$ cat src/rtl/latex_stream_pkg.sv
// Shared types and constants for the LaTeX transform byte-stream engine.
package latex_stream_pkg;

  typedef enum logic [1:0] {
    MODE_LHS     = 2'd0,
    MODE_RHS     = 2'd1,
    MODE_LHS_RHS = 2'd2,
    MODE_RHS_LHS = 2'd3
  } mode_e;

  typedef enum logic [3:0] {
    S_IDLE,
    S_PTR,
    S_PWAIT,
    S_SEG_INIT,
    S_FETCH,
    S_MWAIT,
    S_EMIT,
    S_SEP,
    S_TERM,
    S_FIN
  } state_e;

  localparam logic [7:0] ASCII_EQUALS  = 8'h3D;
  localparam logic [7:0] ASCII_NEWLINE = 8'h0A;

  // Pointer entry layout, MSB first: {lhs_base, lhs_len, rhs_base, rhs_len}
  localparam int unsigned RHS_LEN_LSB = 0;

  function automatic int unsigned lhs_base_lsb(input int unsigned addr_w, input int unsigned len_w);
    return addr_w + 2 * len_w;
  endfunction

  function automatic int unsigned lhs_len_lsb(input int unsigned addr_w, input int unsigned len_w);
    return addr_w + len_w;
  endfunction

  function automatic int unsigned rhs_base_lsb(input int unsigned len_w);
    return len_w;
  endfunction

endpackage

$ cat src/rtl/word_unpacker.sv
// Holds one packed character-memory word and presents its chars MSB-first.
module word_unpacker #(
  parameter int unsigned CHARS_PER_WORD = 2
) (
  input  logic                          clk,
  input  logic                          rst,
  input  logic                          load,
  input  logic                          advance,
  input  logic [8*CHARS_PER_WORD-1:0]   word_in,
  output logic [7:0]                    char_out,
  output logic                          last_char
);

  localparam int unsigned IDX_W = (CHARS_PER_WORD > 1) ? $clog2(CHARS_PER_WORD) : 1;
  localparam logic [IDX_W-1:0] LAST_IDX = IDX_W'(CHARS_PER_WORD - 1);

  logic [8*CHARS_PER_WORD-1:0] word_q;
  logic [IDX_W-1:0]            idx_q;

  // Shifting the word left keeps the current char in the top byte.
  always_ff @(posedge clk) begin
    if (rst) begin
      word_q <= '0;
      idx_q  <= '0;
    end else if (load) begin
      word_q <= word_in;
      idx_q  <= '0;
    end else if (advance) begin
      word_q <= word_q << 8;
      idx_q  <= idx_q + IDX_W'(1);
    end
  end

  assign char_out  = word_q[8*CHARS_PER_WORD-1 -: 8];
  assign last_char = (idx_q == LAST_IDX);

endmodule

$ cat src/rtl/latex_stream_engine.sv
// Fetches a line's pointer entry and streams its LHS/RHS text as bytes
// over a valid/ready handshake, with optional separator and a terminator.
module latex_stream_engine
  import latex_stream_pkg::*;
#(
  parameter int unsigned NUM_LINES      = 51,
  parameter int unsigned LINE_W         = 8,
  parameter int unsigned ADDR_W         = 8,
  parameter int unsigned LEN_W          = 6,
  parameter int unsigned CHARS_PER_WORD = 2,
  parameter logic [7:0]  SEP_CHAR       = ASCII_EQUALS,
  parameter logic [7:0]  TERM_CHAR      = ASCII_NEWLINE
) (
  input  logic                          clk,
  input  logic                          rst,
  input  logic                          start,
  input  logic [LINE_W-1:0]             line,
  input  logic [1:0]                    mode,
  output logic                          busy,
  output logic                          done,
  output logic                          err,
  output logic                          ptr_rd,
  output logic [LINE_W-1:0]             ptr_addr,
  input  logic [2*(ADDR_W+LEN_W)-1:0]   ptr_data,
  output logic                          mem_rd,
  output logic [ADDR_W-1:0]             mem_addr,
  input  logic [8*CHARS_PER_WORD-1:0]   mem_dout,
  output logic [7:0]                    out_data,
  output logic                          out_valid,
  input  logic                          out_ready,
  output logic                          out_last
);

  localparam int unsigned LB_LSB = lhs_base_lsb(ADDR_W, LEN_W);
  localparam int unsigned LL_LSB = lhs_len_lsb(ADDR_W, LEN_W);
  localparam int unsigned RB_LSB = rhs_base_lsb(LEN_W);
  localparam logic [LINE_W:0] LINE_LIMIT = (LINE_W + 1)'(NUM_LINES);

  state_e              state;
  mode_e               mode_q;
  logic                seg_idx;
  logic [ADDR_W-1:0]   lhs_base_q, rhs_base_q;
  logic [LEN_W-1:0]    lhs_len_q, rhs_len_q, remain_q;
  logic [7:0]          ctl_byte;
  logic                emit_sel;

  logic [ADDR_W-1:0]   pd_lhs_base, pd_rhs_base, seg_base;
  logic [LEN_W-1:0]    pd_lhs_len, pd_rhs_len, seg_len;
  logic                seg_rhs, sep_next, xfer;
  logic                unp_load, unp_advance, unp_last;
  logic [7:0]          unp_char;

  assign pd_lhs_base = ptr_data[LB_LSB +: ADDR_W];
  assign pd_lhs_len  = ptr_data[LL_LSB +: LEN_W];
  assign pd_rhs_base = ptr_data[RB_LSB +: ADDR_W];
  assign pd_rhs_len  = ptr_data[RHS_LEN_LSB +: LEN_W];

  // In PWAIT the entry is taken straight from ptr_data so the first
  // segment can start without an extra SEG_INIT cycle.
  always_comb begin
    case (mode_q)
      MODE_LHS:     seg_rhs = 1'b0;
      MODE_RHS:     seg_rhs = 1'b1;
      MODE_LHS_RHS: seg_rhs = seg_idx;
      default:      seg_rhs = !seg_idx;
    endcase
    if (state == S_PWAIT) begin
      seg_base = seg_rhs ? pd_rhs_base : pd_lhs_base;
      seg_len  = seg_rhs ? pd_rhs_len  : pd_lhs_len;
    end else begin
      seg_base = seg_rhs ? rhs_base_q : lhs_base_q;
      seg_len  = seg_rhs ? rhs_len_q  : lhs_len_q;
    end
    sep_next = mode_q[1] && !seg_idx;
  end

  assign xfer        = out_valid && out_ready;
  assign unp_load    = (state == S_MWAIT);
  assign unp_advance = (state == S_EMIT) && xfer && (remain_q != LEN_W'(1)) && !unp_last;
  assign out_data    = emit_sel ? unp_char : ctl_byte;

  word_unpacker #(.CHARS_PER_WORD(CHARS_PER_WORD)) u_unpacker (
    .clk       (clk),
    .rst       (rst),
    .load      (unp_load),
    .advance   (unp_advance),
    .word_in   (mem_dout),
    .char_out  (unp_char),
    .last_char (unp_last)
  );

  always_ff @(posedge clk) begin
    if (rst) begin
      state      <= S_IDLE;
      mode_q     <= MODE_LHS;
      seg_idx    <= 1'b0;
      lhs_base_q <= '0;
      lhs_len_q  <= '0;
      rhs_base_q <= '0;
      rhs_len_q  <= '0;
      remain_q   <= '0;
      ctl_byte   <= '0;
      emit_sel   <= 1'b0;
      busy       <= 1'b0;
      done       <= 1'b0;
      err        <= 1'b0;
      ptr_rd     <= 1'b0;
      ptr_addr   <= '0;
      mem_rd     <= 1'b0;
      mem_addr   <= '0;
      out_valid  <= 1'b0;
      out_last   <= 1'b0;
    end else begin
      done <= 1'b0;
      err  <= 1'b0;
      case (state)
        S_IDLE: if (start) begin
          mode_q  <= mode_e'(mode);
          seg_idx <= 1'b0;
          if ({1'b0, line} >= LINE_LIMIT) begin
            done  <= 1'b1;
            err   <= 1'b1;
            state <= S_FIN;
          end else begin
            busy     <= 1'b1;
            ptr_rd   <= 1'b1;
            ptr_addr <= line;
            state    <= S_PTR;
          end
        end
        S_PTR: begin
          ptr_rd <= 1'b0;
          state  <= S_PWAIT;
        end
        S_PWAIT, S_SEG_INIT: begin
          if (state == S_PWAIT) begin
            lhs_base_q <= pd_lhs_base;
            lhs_len_q  <= pd_lhs_len;
            rhs_base_q <= pd_rhs_base;
            rhs_len_q  <= pd_rhs_len;
          end
          if (seg_len != '0) begin
            mem_addr <= seg_base;
            remain_q <= seg_len;
            mem_rd   <= 1'b1;
            state    <= S_FETCH;
          end else begin
            out_valid <= 1'b1;
            emit_sel  <= 1'b0;
            if (sep_next) begin
              ctl_byte <= SEP_CHAR;
              state    <= S_SEP;
            end else begin
              ctl_byte <= TERM_CHAR;
              out_last <= 1'b1;
              state    <= S_TERM;
            end
          end
        end
        S_FETCH: begin
          mem_rd <= 1'b0;
          state  <= S_MWAIT;
        end
        S_MWAIT: begin
          out_valid <= 1'b1;
          emit_sel  <= 1'b1;
          state     <= S_EMIT;
        end
        S_EMIT: if (out_ready) begin
          remain_q <= remain_q - LEN_W'(1);
          if (remain_q == LEN_W'(1)) begin
            emit_sel <= 1'b0;
            if (sep_next) begin
              ctl_byte <= SEP_CHAR;
              state    <= S_SEP;
            end else begin
              ctl_byte <= TERM_CHAR;
              out_last <= 1'b1;
              state    <= S_TERM;
            end
          end else if (unp_last) begin
            out_valid <= 1'b0;
            mem_addr  <= mem_addr + ADDR_W'(1);
            mem_rd    <= 1'b1;
            state     <= S_FETCH;
          end
        end
        S_SEP: if (out_ready) begin
          out_valid <= 1'b0;
          seg_idx   <= 1'b1;
          state     <= S_SEG_INIT;
        end
        S_TERM: if (out_ready) begin
          out_valid <= 1'b0;
          out_last  <= 1'b0;
          busy      <= 1'b0;
          done      <= 1'b1;
          state     <= S_FIN;
        end
        S_FIN:   state <= S_IDLE;
        default: state <= S_IDLE;
      endcase
    end
  end

endmodule

$ cat config.mk
export PLATFORM = asap7
export DESIGN_NAME = latex_stream_engine
export DESIGN_NICKNAME = d
export VERILOG_FILES = /design/src/rtl/latex_stream_pkg.sv /design/src/rtl/word_unpacker.sv /design/src/rtl/latex_stream_engine.sv
export SDC_FILE = /design/constraint.sdc
export NUM_CORES = 1
export LEC_CHECK = 0
export ABC_CLOCK_PERIOD_IN_PS = 810
export BUFFER_PORTS_ARGS = -buffer_cell BUFx2_ASAP7_75t_R
export CORE_MARGIN = 3
export CORE_UTILIZATION = 37
export CORNER = TC
export DETAILED_ROUTE_END_ITERATION = 12
export GPL_TIMING_DRIVEN = 0
export HOLD_SLACK_MARGIN = 15.0
export PLACE_DENSITY = 0.67
export SYNTH_ARGS = -nofsm -noshare
export SYNTH_HDL_FRONTEND = slang
export SYNTH_SLANG_ARGS = --single-unit
$ cat constraint.sdc
# times in ps, capacitances in fF
create_clock -name clk -period 810 [get_ports clk]
set_input_delay 81 -clock clk [delete_from_list [all_inputs] [get_ports clk]]
set_output_delay 81 -clock clk [all_outputs]
set_load 0.5 [all_outputs]
$ cat asap7_excerpts/config.mk
# From asap7/config.mk (excerpt)
# The design's config.mk overrides what is set with ?=.
export DONT_USE_CELLS          = *x1p*_ASAP7* *xp*_ASAP7*
export DONT_USE_CELLS          += SDF* ICG*
export PLACE_DENSITY ?= 0.60
export MIN_ROUTING_LAYER       ?= M2
export MIN_CLK_ROUTING_LAYER   ?= M4
export MAX_ROUTING_LAYER       ?= M7
$ cat asap7_excerpts/tech.lef
# From asap7/lef/asap7_tech_1x_201209.lef (excerpt)
LAYER M1
  TYPE ROUTING ;
  DIRECTION VERTICAL ;
  PITCH 0.036 ;
  WIDTH 0.018 ;
END M1
LAYER M2
  TYPE ROUTING ;
  DIRECTION HORIZONTAL ;
  WIDTH 0.018 ;
  PITCH 0.045 0.036 ;
END M2
LAYER M3
  TYPE ROUTING ;
  DIRECTION VERTICAL ;
  PITCH 0.036 ;
  WIDTH 0.018 ;
END M3
LAYER M4
  TYPE ROUTING ;
  DIRECTION HORIZONTAL ;
  PITCH 0.048 ;
  WIDTH 0.024 ;
END M4
LAYER M5
  TYPE ROUTING ;
  DIRECTION VERTICAL ;
  PITCH 0.048 ;
  WIDTH 0.024 ;
END M5
LAYER M6
  TYPE ROUTING ;
  DIRECTION HORIZONTAL ;
  PITCH 0.064 ;
  WIDTH 0.032 ;
END M6
LAYER M7
  TYPE ROUTING ;
  DIRECTION VERTICAL ;
  PITCH 0.064 ;
  WIDTH 0.032 ;
  TYPE ROUTING ;
  DIRECTION VERTICAL ;
END M7
# From asap7/lef/asap7sc7p5t_28_R_1x_220121a.lef (excerpt)
SITE asap7sc7p5t
  CLASS CORE ;
  SIZE 0.054 BY 0.270 ;
END asap7sc7p5t
$ cat asap7_excerpts/setRC.tcl
# From asap7/setRC.tcl (excerpt)
# Resistance in kohm and capacitance in fF, per um of wire. Final timing uses extracted values instead.
set_layer_rc -layer M2 -resistance 4.62311E-02 -capacitance 1.84542E-01
set_layer_rc -layer M3 -resistance 3.63251E-02 -capacitance 1.53955E-01
set_layer_rc -layer M4 -resistance 2.03083E-02 -capacitance 1.89434E-01
set_layer_rc -layer M5 -resistance 1.93005E-02 -capacitance 1.71593E-01
set_layer_rc -layer M6 -resistance 1.18619E-02 -capacitance 1.76146E-01
set_layer_rc -layer M7 -resistance 1.25311E-02 -capacitance 1.47030E-01
set_wire_rc -signal -resistance 3.23151E-02 -capacitance 1.73323E-01
set_wire_rc -clock -resistance 5.13971E-02 -capacitance 1.44549E-01
$ cat asap7_excerpts/cells.lib
/* Parts of the Liberty data used for synthesis and timing (excerpt, values as in the source). It
   holds, for a selection of cell families, the type with the most total area after synthesis (run
   1). Some cells of the worst setup path after synthesis (run 1) are included. Delay tables are
   given for some arcs of that path. Where several tables fit an arc's edges, the slowest sets its
   delay; tables that set no delay on this path are left out. Units and nominal conditions, the same
   in each file, are given once. Everything else is left out. */
/* asap7/lib/NLDM/asap7sc7p5t_AO_RVT_TT_nldm_211120.lib.gz */
library (asap7sc7p5t_AO_RVT_TT_nldm_211120) {
  delay_model : table_lookup;
  capacitive_load_unit (1,ff);
  leakage_power_unit : "1pW";
  time_unit : "1ps";
  voltage_unit : "1V";
  nom_temperature : 25;
  nom_voltage : 0.7;
  operating_conditions (PVT_0P7V_25C) {
    process : 1;
    temperature : 25;
    voltage : 0.7;
  }
  lu_table_template (delay_template_7x7_x1) {
    variable_1 : input_net_transition;
    variable_2 : total_output_net_capacitance;
  }
  cell (AO21x1_ASAP7_75t_R) {
    area : 0.08748;
    leakage_power () {
      value : 121.333;
    }
    pin (Y) {
      direction : output;
      function : "(A1 * A2) + (B)";
      max_capacitance : 46.08;
    }
    pin (A1) {
      direction : input;
      capacitance : 0.556025;
    }
    pin (A2) {
      direction : input;
      capacitance : 0.57002;
    }
    pin (B) {
      direction : input;
      capacitance : 0.570737;
    }
  }
  cell (AO33x2_ASAP7_75t_R) {
    area : 0.1458;
    pin (Y) {
      direction : output;
      function : "(A1 * A2 * A3) + (B1 * B2 * B3)";
      max_capacitance : 92.16;
      timing () {
        related_pin : "A2";
        timing_sense : positive_unate;
        timing_type : combinational;
        when : "(A1 * A3 * B1 * B2 * !B3)";
        cell_fall (delay_template_7x7_x1) {
          index_1 ("5, 10, 20, 40, 80, 160, 320");
          index_2 ("1.44, 2.88, 5.76, 11.52, 23.04, 46.08, 92.16");
          values ( \
            "39.9588, 44.1705, 50.8465, 61.8936, 81.6647, 119.545, 194.543", \
            "41.414, 45.6339, 52.2849, 63.3255, 83.1027, 120.961, 195.989", \
            "44.0624, 48.265, 54.9434, 65.9998, 85.7916, 123.654, 198.668", \
            "49.1979, 53.4147, 60.0957, 71.1426, 90.9301, 128.781, 203.8", \
            "59.0085, 63.2303, 70.0068, 81.1388, 100.957, 138.791, 213.802", \
            "73.597, 78.204, 85.2843, 96.7313, 116.747, 154.718, 229.704", \
            "95.1189, 100.203, 107.836, 119.826, 140.261, 178.423, 253.534" \
          );
        }
      }
    }
    pin (A1) {
      direction : input;
      capacitance : 0.492687;
    }
    pin (A2) {
      direction : input;
      capacitance : 0.428966;
    }
    pin (A3) {
      direction : input;
      capacitance : 0.462165;
    }
    pin (B1) {
      direction : input;
      capacitance : 0.525446;
    }
    pin (B2) {
      direction : input;
      capacitance : 0.467888;
    }
    pin (B3) {
      direction : input;
      capacitance : 0.489034;
    }
  }
}
/* asap7/lib/NLDM/asap7sc7p5t_OA_RVT_TT_nldm_211120.lib.gz */
library (asap7sc7p5t_OA_RVT_TT_nldm_211120) {
  cell (OA211x2_ASAP7_75t_R) {
    area : 0.11664;
    leakage_power () {
      value : 158.446;
    }
    pin (Y) {
      direction : output;
      function : "(A1 * B * C) + (A2 * B * C)";
      max_capacitance : 92.16;
    }
    pin (A1) {
      direction : input;
      capacitance : 0.488092;
    }
    pin (A2) {
      direction : input;
      capacitance : 0.516908;
    }
    pin (B) {
      direction : input;
      capacitance : 0.393812;
    }
    pin (C) {
      direction : input;
      capacitance : 0.404454;
    }
  }
}
/* asap7/lib/NLDM/asap7sc7p5t_SEQ_RVT_TT_nldm_220123.lib */
library (asap7sc7p5t_SEQ_RVT_TT_nldm_220123) {
  lu_table_template (delay_template_7x7) {
    variable_1 : input_net_transition;
    variable_2 : total_output_net_capacitance;
  }
  cell (DFFHQNx1_ASAP7_75t_R) {
    area : 0.2916;
    leakage_power () {
      value : 229.737;
    }
    pin (QN) {
      direction : output;
      function : "IQN";
      max_capacitance : 46.08;
      timing () {
        related_pin : "CLK";
        timing_sense : non_unate;
        timing_type : rising_edge;
        cell_rise (delay_template_7x7) {
          index_1 ("5, 10, 20, 40, 80, 160, 320");
          index_2 ("0.72, 1.44, 2.88, 5.76, 11.52, 23.04, 46.08");
          values ( \
            "46.8856, 51.7585, 59.6949, 73.0025, 96.6372, 142.289, 233.065", \
            "48.6113, 53.4897, 61.4278, 74.7336, 98.3684, 144.016, 234.801", \
            "51.8696, 56.7494, 64.6866, 77.9935, 101.628, 147.28, 238.056", \
            "57.2704, 62.1524, 70.0953, 83.3979, 107.046, 152.682, 243.462", \
            "64.7174, 69.5804, 77.5282, 90.8352, 114.478, 160.117, 250.894", \
            "74.8327, 79.7006, 87.6505, 100.964, 124.6, 170.263, 261.046", \
            "88.0252, 92.9301, 100.866, 114.184, 137.832, 183.475, 274.383" \
          );
        }
      }
    }
    pin (CLK) {
      direction : input;
      capacitance : 0.474736;
    }
    pin (D) {
      direction : input;
      capacitance : 0.558822;
    }
    ff (IQN,IQNN) {
      clocked_on : "CLK";
      next_state : "!D";
    }
  }
}
/* asap7/lib/NLDM/asap7sc7p5t_SIMPLE_RVT_TT_nldm_211120.lib.gz */
library (asap7sc7p5t_SIMPLE_RVT_TT_nldm_211120) {
  lu_table_template (delay_template_7x7_x1) {
    variable_1 : input_net_transition;
    variable_2 : total_output_net_capacitance;
  }
  cell (OR3x1_ASAP7_75t_R) {
    area : 0.08748;
    pin (Y) {
      direction : output;
      function : "(A) + (B) + (C)";
      max_capacitance : 46.08;
      timing () {
        related_pin : "C";
        timing_sense : positive_unate;
        timing_type : combinational;
        cell_fall (delay_template_7x7_x1) {
          index_1 ("5, 10, 20, 40, 80, 160, 320");
          index_2 ("0.72, 1.44, 2.88, 5.76, 11.52, 23.04, 46.08");
          values ( \
            "27.9606, 31.5357, 37.4773, 47.77, 66.8839, 104.335, 178.991", \
            "29.074, 32.6708, 38.621, 48.8835, 68.0187, 105.477, 180.134", \
            "31.1625, 34.7543, 40.6799, 50.9759, 70.111, 107.56, 182.219", \
            "34.8504, 38.4776, 44.4442, 54.7112, 73.8859, 111.315, 185.969", \
            "40.131, 43.9123, 50.0861, 60.5315, 79.814, 117.305, 191.944", \
            "47.9471, 51.9898, 58.5046, 69.3361, 88.8213, 126.511, 201.259", \
            "60.1479, 64.6324, 71.6151, 82.9485, 102.859, 140.383, 215.225" \
          );
        }
      }
    }
    pin (A) {
      direction : input;
      capacitance : 0.591509;
    }
    pin (B) {
      direction : input;
      capacitance : 0.553062;
    }
    pin (C) {
      direction : input;
      capacitance : 0.553348;
    }
  }
}
==> Cells and area after synthesis (run 1), for the excerpt's cell types <==
{ "synth_cell_usage": {"columns": ["cell_type", "n", "area_um2"], "rows": [
  ["DFFHQNx1", 85, 24.786],
  ["OA211x2", 55, 6.415],
  ["AO21x1", 61, 5.336],
  ["OR3x1", 18, 1.575],
  ["AO33x2", 1, 0.146],
  ["types not in the excerpt (26)", 338, 30.720],
  ["total", 558, 68.978]
]} }

==> Cell delays on the worst setup path before layout (run 1) <==
No wires, ideal clock.
{ "synth_path_start": {"kind": "register to register", "launch_clock_arrival_ps": 0.0} }
{ "synth_path_arcs": {"columns": ["cell_type", "pins", "edges", "input_transition_ps", "load_cap_fF", "arc_delay_ps"], "rows": [
  ["DFFHQNx1", "CLK->QN", "rise->rise", 0.0, 5.79, 71.4],
  ["NAND2x2", "B->Y", "rise->fall", 61.0, 2.69, 18.8],
  ["OR3x1", "C->Y", "fall->fall", 22.6, 1.20, 34.1],
  ["BUFx6f", "A->Y", "fall->fall", 15.7, 5.38, 21.7],
  ["AO21x1", "A2->Y", "fall->fall", 10.9, 1.96, 25.5],
  ["AO33x2", "A2->Y", "fall->fall", 17.8, 3.86, 50.0],
  ["AO21x1", "A1->Y", "fall->fall", 23.8, 1.20, 27.5],
  ["BUFx6f", "A->Y", "fall->fall", 13.2, 7.28, 22.1],
  ["NAND3x2", "C->Y", "fall->rise", 13.0, 1.65, 17.8],
  ["AND3x2", "B->Y", "rise->rise", 20.8, 0.56, 29.0]
]} }
{ "synth_path_end": {"arrival_time_ps": 317.7, "required_ps": 789.8, "slack_ps": 472.2} }

==> results of run 1 <==
[per-layer routing]
layer	GRT usage	part of all wire
M2	0.1165	0.38
M3	0.1048	0.46
M4	0.02444	0.094
M5	0.02780	0.069
M6	0	0
M7	0	0
[how the worst min path moves through the flow]
stage	from	to	slack [ps]	cells past startpoint
6_report	mem_dout[4]	u_unpacker.word_q[4]	36	3
5_1_grt	mem_dout[6]	u_unpacker.word_q[6]	32	3
4_1_cts	mem_dout[4]	u_unpacker.word_q[4]	35	3
3_5_place_dp	ctl_byte[3]	ctl_byte[3]	55	1
3_3_place_gp	ctl_byte[3]	ctl_byte[3]	55	1
2_1_floorplan	ctl_byte[3]	ctl_byte[3]	53	1
[flip-flops by register name, summed over array words and instances (netlist names), 2 cells and up]
name and cells:
ctl_byte 3, lhs_base_q 8, lhs_len_q 6, mem_addr 8, mode_q 2, ptr_addr 8, remain_q 6, rhs_base_q 8
rhs_len_q 6, state 4, u_unpacker.word_q 16
[logic make-up after synthesis]
| family | after synthesis |
|---|---|
| compound gates | 199 |
| buf+inv | 95 |
| flops | 85 |
| simple gates | 179 |
[worst register-to-register path, stage delays in order, from the launching register on]
cell      delay, ps
DFFHQNx1         80
AND2x2           39
BUFx6f           25
AND3x1           34
OA211x2          54
NOR3x1           25
AOI21x1          37
OA211x2          59
AO21x1           23
[power breakdown]
| group | switching (mW) | total [mW] | internal (mW) |
|---|---|---|---|
| Combinational | 0.151 | 0.290 | 0.139 |
| Sequential | 0.0174 | 0.188 | 0.171 |
| Clock | 0.0436 | 0.0778 | 0.0342 |
[metrics by stage]
| stage | area [sq um] | std cells |
|---|---|---|
| finish | 79.78 | 756 |
| global route | 79.78 | 756 |
| CTS | 79.78 | 756 |
| detailed placement | 78.18 | 743 |
| global placement | 78.18 | 743 |
| floorplan | 68.98 | 558 |
[layout make-up]
class	instances	area, sq um
inverters	55	2.420
plain buffers	40	3.353
clock buffers	10	1.356
well taps	98	2.858
flip-flops and latches	85	24.79
repair buffers	87	6.342
clock inverters	3	0.2479
multi-input cells	378	38.42
fillers	912	100.3
[cells in the final DEF, fill, tap and decap left out, types with 2 or more instances in the layout]
cell,count
AND2x2,29
AND3x1,20
AND4x1,10
AO21x1,61
AO221x1,2
AO22x1,2
AO31x2,2
AO32x1,7
AOI211x1,5
AOI21x1,23
AOI221x1,5
BUFx2,121
BUFx4,9
BUFx6f,6
DFFHQNx1,85
INVx1,54
INVx3,2
NAND2x1,56
NOR2x1,28
NOR3x1,2
OA211x2,55
OA21x2,27
OAI21x1,8
OR2x2,9
OR3x1,18
OR4x1,2
OR5x1,2
==> results.cfg, run 1 <==
[status]
status = finished, final reports clean

[placed_design]
hpwlAfterDp_mm = 1.428
pre_cts_slack_ps = 439.8
gp_congestion = 0.5864
io_buffers = 87

[floorplanning]
die_h_microns = 19.65
fp.dieW_microns = 19.65
core-area_sq_um = 180.0
rows = 49
io_pins = 89
dieArea_sq_um = 386.2
initial_core_util = 0.3831

[yosys]
synth_compound_area_frac = 0.3204
synth_top_area_share = 0.3593
yosys.area_share.simple = 0.2365
synth_cell_types = 31
syn_inst = 558
syn_area_sq_um = 68.98
syn_nets = 616
synth-xor-area-share = 0
ys_ff_latch = 85
dominantRegCellSynth = DFFHQNx1
synthAdderAreaFrac = 0
synth_comb_area_leader = compound AO/OA/AOI/OAI gates
async_flop_share = 0
yosys_warnings = 1
yosys-top-cells-area = DFFHQNx1, OA211x2, AO21x1
synth_common_cells = DFFHQNx1, AO21x1, NAND2x1
avgSynthCellArea_sq_um = 0.1236
synth_area_leader_cell = DFFHQNx1
synth.most_common_cell = DFFHQNx1
seq_area_frac_synth = 0.3593

[routing]
viasPerCell = 7.257
route.vias.total = 5486
m4WireLength_microns = 170
drt-m2-wl_microns = 680
wl_m3_microns = 833
dr.pass1.iters = 4
routed_wl_mm = 1.808
wl_per_cell_microns = 2.392
drc = 0
drt_iter0_markers = 185
ant_nets = 0

[clocking]
cts_tree = done
htree_num_levels = 3
clkLatencyLatePin_ps = 66
clk_pin_slew_ps = 27
ctsResizeCount = 0
ctsHoldBuffers = 0
cts_setup_buffers = 0
cts_inserted_buffers = 9
root_buffer = BUFx4
clockBufferDepth = 2
cts.sinks = 85

[timing]
slew_viol_final = 0
maxSlewHeadroom = 0.7273
min_period_ps = 378.2
worst_pin_slew_ps = 87.26
hold_viol = 0
fmax_ghz = 2.644
rsz0062_at_grt = false
period_share = 0.4670
finClkSkew_ps = 4.329
holdWs_ps = 36.06
finalSetupViolCount = 0
finalSetupTns_ps = 0
setup_slack_ps = 431.8

[setup_path]
cpMostUsedCell = OA211x2
critical_path_class = flop to flop
cp-start-kind = flop
critPathCapture = mem_addr[2]
ff2ff_path_depth = 8
slowest_delay_ps = 80
cp_top_family = compound AO/OA/AOI/OAI gates
worstPathArrival_ps = 441
crit_buf_inv = 1
r2r_end = mem_addr[2]
r2r_start = state[0]
path_cells = AND2x2 -> BUFx6f -> AND3x1 -> OA211x2 -> NOR3x1 -> AOI21x1 -> OA211x2 -> AO21x1
r2r_slack_ps = 432
cp_slowest_cell = DFFHQNx1
cp_max_fo = 10
required_ps = 873
crit_start = state[0]
crit_path_end_kind = flop
crit_cells = 8

[hold_path]
hold_class = input port to flop

[pwr]
peakVddDrop_mv = 1.812
p_total_mw = 0.5560
p_leak_nw = 76.18
power_density_nw_per_um2 = 6969

[global_route]
grt_max_degree = 14
grt_pass1_wl_mm = 2.737
grt-ovfl-total = 0
grtUsageTotal = 0.05590
grt_pass1_vias = 5146

[layout]
nets = 714
diodes = 0
layout-drive-gt1-share = 0.4073
syn_to_final_growth_pct = 15.66
fin_util = 0.4431

[flow_run]
drv_cap = 0
Note: power is estimated with default switching activity, not from simulation.
==> run 2, diff against run 1 <==
--- a/config.mk
+++ b/config.mk
@@ -5,7 +5,7 @@
 export SDC_FILE = /design/constraint.sdc
 export NUM_CORES = 1
 export LEC_CHECK = 0
-export ABC_CLOCK_PERIOD_IN_PS = 810
+export ABC_CLOCK_PERIOD_IN_PS = 330
 export BUFFER_PORTS_ARGS = -buffer_cell BUFx2_ASAP7_75t_R
 export CORE_MARGIN = 3
 export CORE_UTILIZATION = 37
@@ -13,7 +13,7 @@
 export DETAILED_ROUTE_END_ITERATION = 12
 export GPL_TIMING_DRIVEN = 0
 export HOLD_SLACK_MARGIN = 15.0
-export PLACE_DENSITY = 0.67
+export PLACE_DENSITY = 0.69
 export SYNTH_ARGS = -nofsm -noshare
 export SYNTH_HDL_FRONTEND = slang
 export SYNTH_SLANG_ARGS = --single-unit
==> constraint.sdc (replaced) <==
# times in ps, capacitances in fF
create_clock -name clk -period 330 [get_ports clk]
set_input_delay 33 -clock clk [delete_from_list [all_inputs] [get_ports clk]]
set_output_delay 33 -clock clk [all_outputs]
set_load 0.5 [all_outputs]
==> results.cfg, run 2 (synthesized netlist as in run 1, its figures left out) <==
[status]
status = finished, violations left
violations = negative setup slack

[layout]
syn_to_final_growth_pct = 29.44
layout-drive-gt1-share = 0.5007
final_cell_mix = BUFx2, DFFHQNx1, AO21x1
fin_util = 0.4960
nets = 821
post-route-cell-area_sq_um = 89.29
top_register = u_unpacker.word_q
diodes = 0
final_common_cell = BUFx2
layoutNonFillerInstCount = 865
n_fill_cell = 904
largest_reg_flops = 16

[clocking]
clockBufferDepth = 2
root_buffer = BUFx4
htree_num_levels = 3
cts.sinks = 85
clkLatencyLatePin_ps = 66
cts_tree = done
cts_inserted_buffers = 9
clk_pin_slew_ps = 27

[setup_path]
critical_path_class = flop to flop
r2r_slack_ps = -9
r2r_end = mem_addr[1]
r2r_start = state[3]
crit_path_end_kind = flop
required_ps = 392
cp_max_fo = 7
ff2ff_path_depth = 9
cp-start-kind = flop
worstPathArrival_ps = 401

[timing]
finalSetupTns_ps = -24.73
setup_slack_ps = -9.316
worst_pin_slew_ps = 88.62
finClkSkew_ps = 4.827
finalSetupViolCount = 9
hold_viol = 0
rsz0062_at_grt = true
maxSlewHeadroom = 0.7231
min_period_ps = 339.3
fmax_ghz = 2.947
slew_viol_final = 0
period_share = 1.028

[floorplanning]
die_h_microns = 19.65
io_pins = 89
core-area_sq_um = 180.0
fp.dieW_microns = 19.65
initial_core_util = 0.3831
rows = 49
dieArea_sq_um = 386.2

[routing]
dr.pass1.iters = 4
routed_wl_mm = 1.917
wl_per_cell_microns = 2.216
viasPerCell = 6.887
route.vias.total = 5957
drc = 0
drt_iter0_markers = 130
ant_nets = 0

[pwr]
p_leak_nw = 88.64
power_density_nw_per_um2 = 16870
peakVddDrop_mv = 5.126
p_total_mw = 1.507

[global_route]
grt_pass1_wl_mm = 2.876
grt_max_degree = 14
grt-ovfl-total = 0
grtUsageTotal = 0.05828
grt_pass1_vias = 5571

[hold_path]
worstHoldEndpoint = rhs_len_q[0]
hold_class = input port to flop
hold_path_depth = 3
worstHoldStart = ptr_data[0]

[placed_design]
place_inst = 743
io_buffers = 87
hpwlAfterDp_mm = 1.447
dpl_cell_area_sq_um = 78.19
gp_congestion = 0.5824

[flow_run]
drv_cap = 0
==> run 2: stage by stage <==
step | setup WS, ps | hold WS (ps)
2_1_floorplan | -3.530 | 43.00
3_3_place_gp | -33.00 | 54.50
3_5_place_dp | -33.08 | 54.67
4_1_cts | -6.095 | 16.32
5_1_grt | -15.15 | 15.01
6_report | -9.316 | 18.12
==> run 2: repair_timing <==
| action | in CTS | in global routing |
|---|---|---|
| resized for setup | 10 | 14 |
| setup endpoints to repair | 45 | 46 |
| pin swaps | 7 | 18 |
| gates cloned | 1 | 2 |
| hold buffers | 76 | 0 |
| hold endpoints to repair | 52 | 0 |
| setup buffers | 12 | 16 |
==> run 2: cell type report <==
class | instances | area, sq um | share of cell area
plain buffers | 40 | 3.732 | 0.04180
repair buffers | 194 | 14.70 | 0.1646
inverters | 55 | 2.449 | 0.02743
flip-flops and latches | 85 | 24.80 | 0.2778
multi-input cells | 378 | 38.78 | 0.4344
clock buffers | 14 | 1.866 | 0.02090
clock inverters | 1 | 0.1021 | 0.001143
well taps | 98 | 2.858 | 0.03201
==> run 2: how the worst max path moves through the flow <==
stage	startpoint	to	slack, ps	depth (start not counted)
after floorplan	state[3]	mem_addr[1]	-4	9
after global placement	state[0]	mem_addr[2]	-33	8
after detailed placement	state[0]	mem_addr[2]	-33	8
after CTS	state[0]	mem_addr[1]	-6	8
after global routing	state[3]	mem_addr[1]	-15	9
final	state[3]	mem_addr[1]	-9	9
==> run 2: power breakdown <==
part | switching [mW] | internal (mW) | leakage (nW) | total (mW)
registers | 0.0402 | 0.420 | 18.8 | 0.460
logic | 0.404 | 0.427 | 67.2 | 0.832
clock network | 0.107 | 0.108 | 2.57 | 0.215
total | 0.552 | 0.955 | 88.6 | 1.51
==> run 2: routing by layer <==
metal | vias up | track usage | wire, microns | part of all wire
M7 | - | 0 | 0 | 0
M6 | 0 | 0 | 0 | 0
M5 | 0 | 0.02790 | 121 | 0.063
M4 | 78 | 0.02495 | 197 | 0.10
M3 | 371 | 0.1153 | 916 | 0.48
M2 | 3152 | 0.1159 | 682 | 0.36
M1 | 2356 | - | - | -
==> run 2: critical path: stages, from the launching register on <==
cell and delay (ps):
DFFHQNx1 62, BUFx6f 23, NAND2x2 10, OR3x1 38
BUFx6f 23, AO21x1 23, AO33x2 50, AO21x2 38
OR3x1 31, OA211x2 36
==> run 3, diff against run 2 <==
--- a/config.mk
+++ b/config.mk
@@ -8,12 +8,11 @@
 export ABC_CLOCK_PERIOD_IN_PS = 330
 export BUFFER_PORTS_ARGS = -buffer_cell BUFx2_ASAP7_75t_R
 export CORE_MARGIN = 3
-export CORE_UTILIZATION = 37
+export CORE_UTILIZATION = 49
 export CORNER = TC
 export DETAILED_ROUTE_END_ITERATION = 12
 export GPL_TIMING_DRIVEN = 0
-export HOLD_SLACK_MARGIN = 15.0
-export PLACE_DENSITY = 0.69
+export PLACE_DENSITY = 0.84
 export SYNTH_ARGS = -nofsm -noshare
 export SYNTH_HDL_FRONTEND = slang
 export SYNTH_SLANG_ARGS = --single-unit
==> results.cfg, run 3 (synthesized netlist as in run 1, its figures left out) <==
[status]
status = finished, violations left
violations = negative setup slack

[pwr]
clkPwrFrac = 0.171
p_sw_frac = 0.3607
p_switching_mw = 0.5469
peakVddDrop_mv = 6.131
seqPwrFrac = 0.304
p_int_mw = 0.9693
p_leak_nw = 85.68
combPwrFrac = 0.525
power_density_nw_per_um2 = 17680

[global_route]
grt-ovfl-total = 0
grt_max_degree = 15
grt_pass1_vias = 5306
grtUsageTotal = 0.06492
grt_pass1_wl_mm = 2.681

[floorplanning]
fp.dieW_microns = 17.86
core-area_sq_um = 137.3
rows = 43
io_pins = 89
die_h_microns = 17.86
initial_core_util = 0.5024
dieArea_sq_um = 319.1

[layout]
nets = 774
fin_util = 0.6246
diodes = 0
n_fill_cell = 670
regArea_sq_um = 24.80
largest_reg_flops = 16
final_common_cell = BUFx2
syn_to_final_growth_pct = 24.33
post-route-cell-area_sq_um = 85.76
final_cell_mix = BUFx2, DFFHQNx1, AO21x1
layout-drive-gt1-share = 0.4674
top_register = u_unpacker.word_q
multi_input_area_sq_um = 38.67

[clocking]
cts_tree = done
clockBufferDepth = 2
htree_num_levels = 3
root_buffer = BUFx4
clkLatencyLatePin_ps = 67
cts.sinks = 85
clk_pin_slew_ps = 26
cts_inserted_buffers = 9

[placed_design]
io_buffers = 87
pre_cts_slack_ps = -34.30
dpl_cell_area_sq_um = 77.84
gp_congestion = 0.5873
hpwlAfterDp_mm = 1.343

[timing]
rsz0062_at_grt = true
hold_viol = 0
finClkSkew_ps = 4.952
period_share = 1.026
holdWs_ps = 4.446
setup_slack_ps = -8.489
maxSlewHeadroom = 0.6988
fmax_ghz = 2.954
worst_pin_slew_ps = 96.38
finalSetupTns_ps = -60.94
min_period_ps = 338.5
finalSetupViolCount = 18
slew_viol_final = 0

[routing]
route.vias.total = 5905
viasPerCell = 7.317
drc = 0
drt_iter0_markers = 114
routed_wl_mm = 1.797
ant_nets = 0
dr.pass1.iters = 4
wl_per_cell_microns = 2.227

[setup_path]
r2r_end = mem_addr[1]
ff2ff_path_depth = 9
r2r_slack_ps = -8
r2r_start = state[3]
cp-start-kind = flop
cp_max_fo = 7
critical_path_class = flop to flop
required_ps = 394
crit_path_end_kind = flop
worstPathArrival_ps = 403

[flow_run]
drv_cap = 0

[hold_path]
worstHoldEndpoint = busy
hold_path_depth = 3
worstHoldStart = out_ready
hold_class = input port to flop
-- run 3: changes by cell type in the layout (fill, tap and decap cells not counted), moves of 2 or more --
cell	change
BUFx3	-4
BUFx2	-40
BUFx10	+2
BUFx4f	-5
INVx3	+2
-- run 3: final cells by class --
type                       instances  area share
tap                               86     0.02924
inverter                          55     0.02856
timing repair buffer             147      0.1306
clock buffer                      14     0.02805
multi-input combinational        378      0.4509
clock inverter                     2    0.001700
sequential                        85      0.2892
buffer                            40     0.04182
-- run 3: worst max-delay path, stage by stage (launching register included) --
cell	delay [ps]
DFFHQNx1	62
BUFx6f	22
NAND2x2	9
OR3x1	37
BUFx6f	23
AO21x1	24
AO33x2	53
AO21x2	38
OR3x1	31
OA211x2	35
-- run 3: layer usage --
layer | GRT usage | wire [microns]
M7 | 0 | 0
M6 | 0 | 0
M5 | 0.02917 | 104
M4 | 0.02236 | 233
M3 | 0.1205 | 816
M2 | 0.1454 | 642
-- run 3: how the worst max path moves through the flow --
stage                  start          end  cells past startpoint
finish              state[3]  mem_addr[1]                      9
global route        state[3]  ctl_byte[1]                     10
detailed placement  state[3]  mem_addr[1]                      9
CTS                 state[3]  ctl_byte[1]                     10
global placement    state[3]  mem_addr[1]                      9
floorplan           state[3]  mem_addr[1]                      9
-- run 3: through the flow --
stage	power, mW	instances
final	1.516	807
after global routing	1.561	807
after CTS	1.494	799
after detailed placement	1.184	731
after global placement	1.176	731
after floorplan	1.071	558
-- run 3: power by group through the flow --
| stage | Combinational (mW) | Sequential, mW | Clock [mW] |
|---|---|---|---|
| after CTS | 0.774 | 0.460 | 0.260 |
| after detailed placement | 0.706 | 0.477 | 0 |
| after global placement | 0.700 | 0.476 | 0 |
| after floorplan | 0.598 | 0.473 | 0 |
| after global routing | 0.828 | 0.464 | 0.269 |
| final | 0.796 | 0.461 | 0.260 |
-- run 3: repair_timing --
item / CTS / global route
hold buffers: 31 / 3
endpoints found under the hold margin: 31 / 3
pin swaps: 10 / 11
endpoints found under the setup margin: 43 / 45
setup buffers: 20 / 5
cloned: 1 / 0
gates resized for setup: 9 / 5
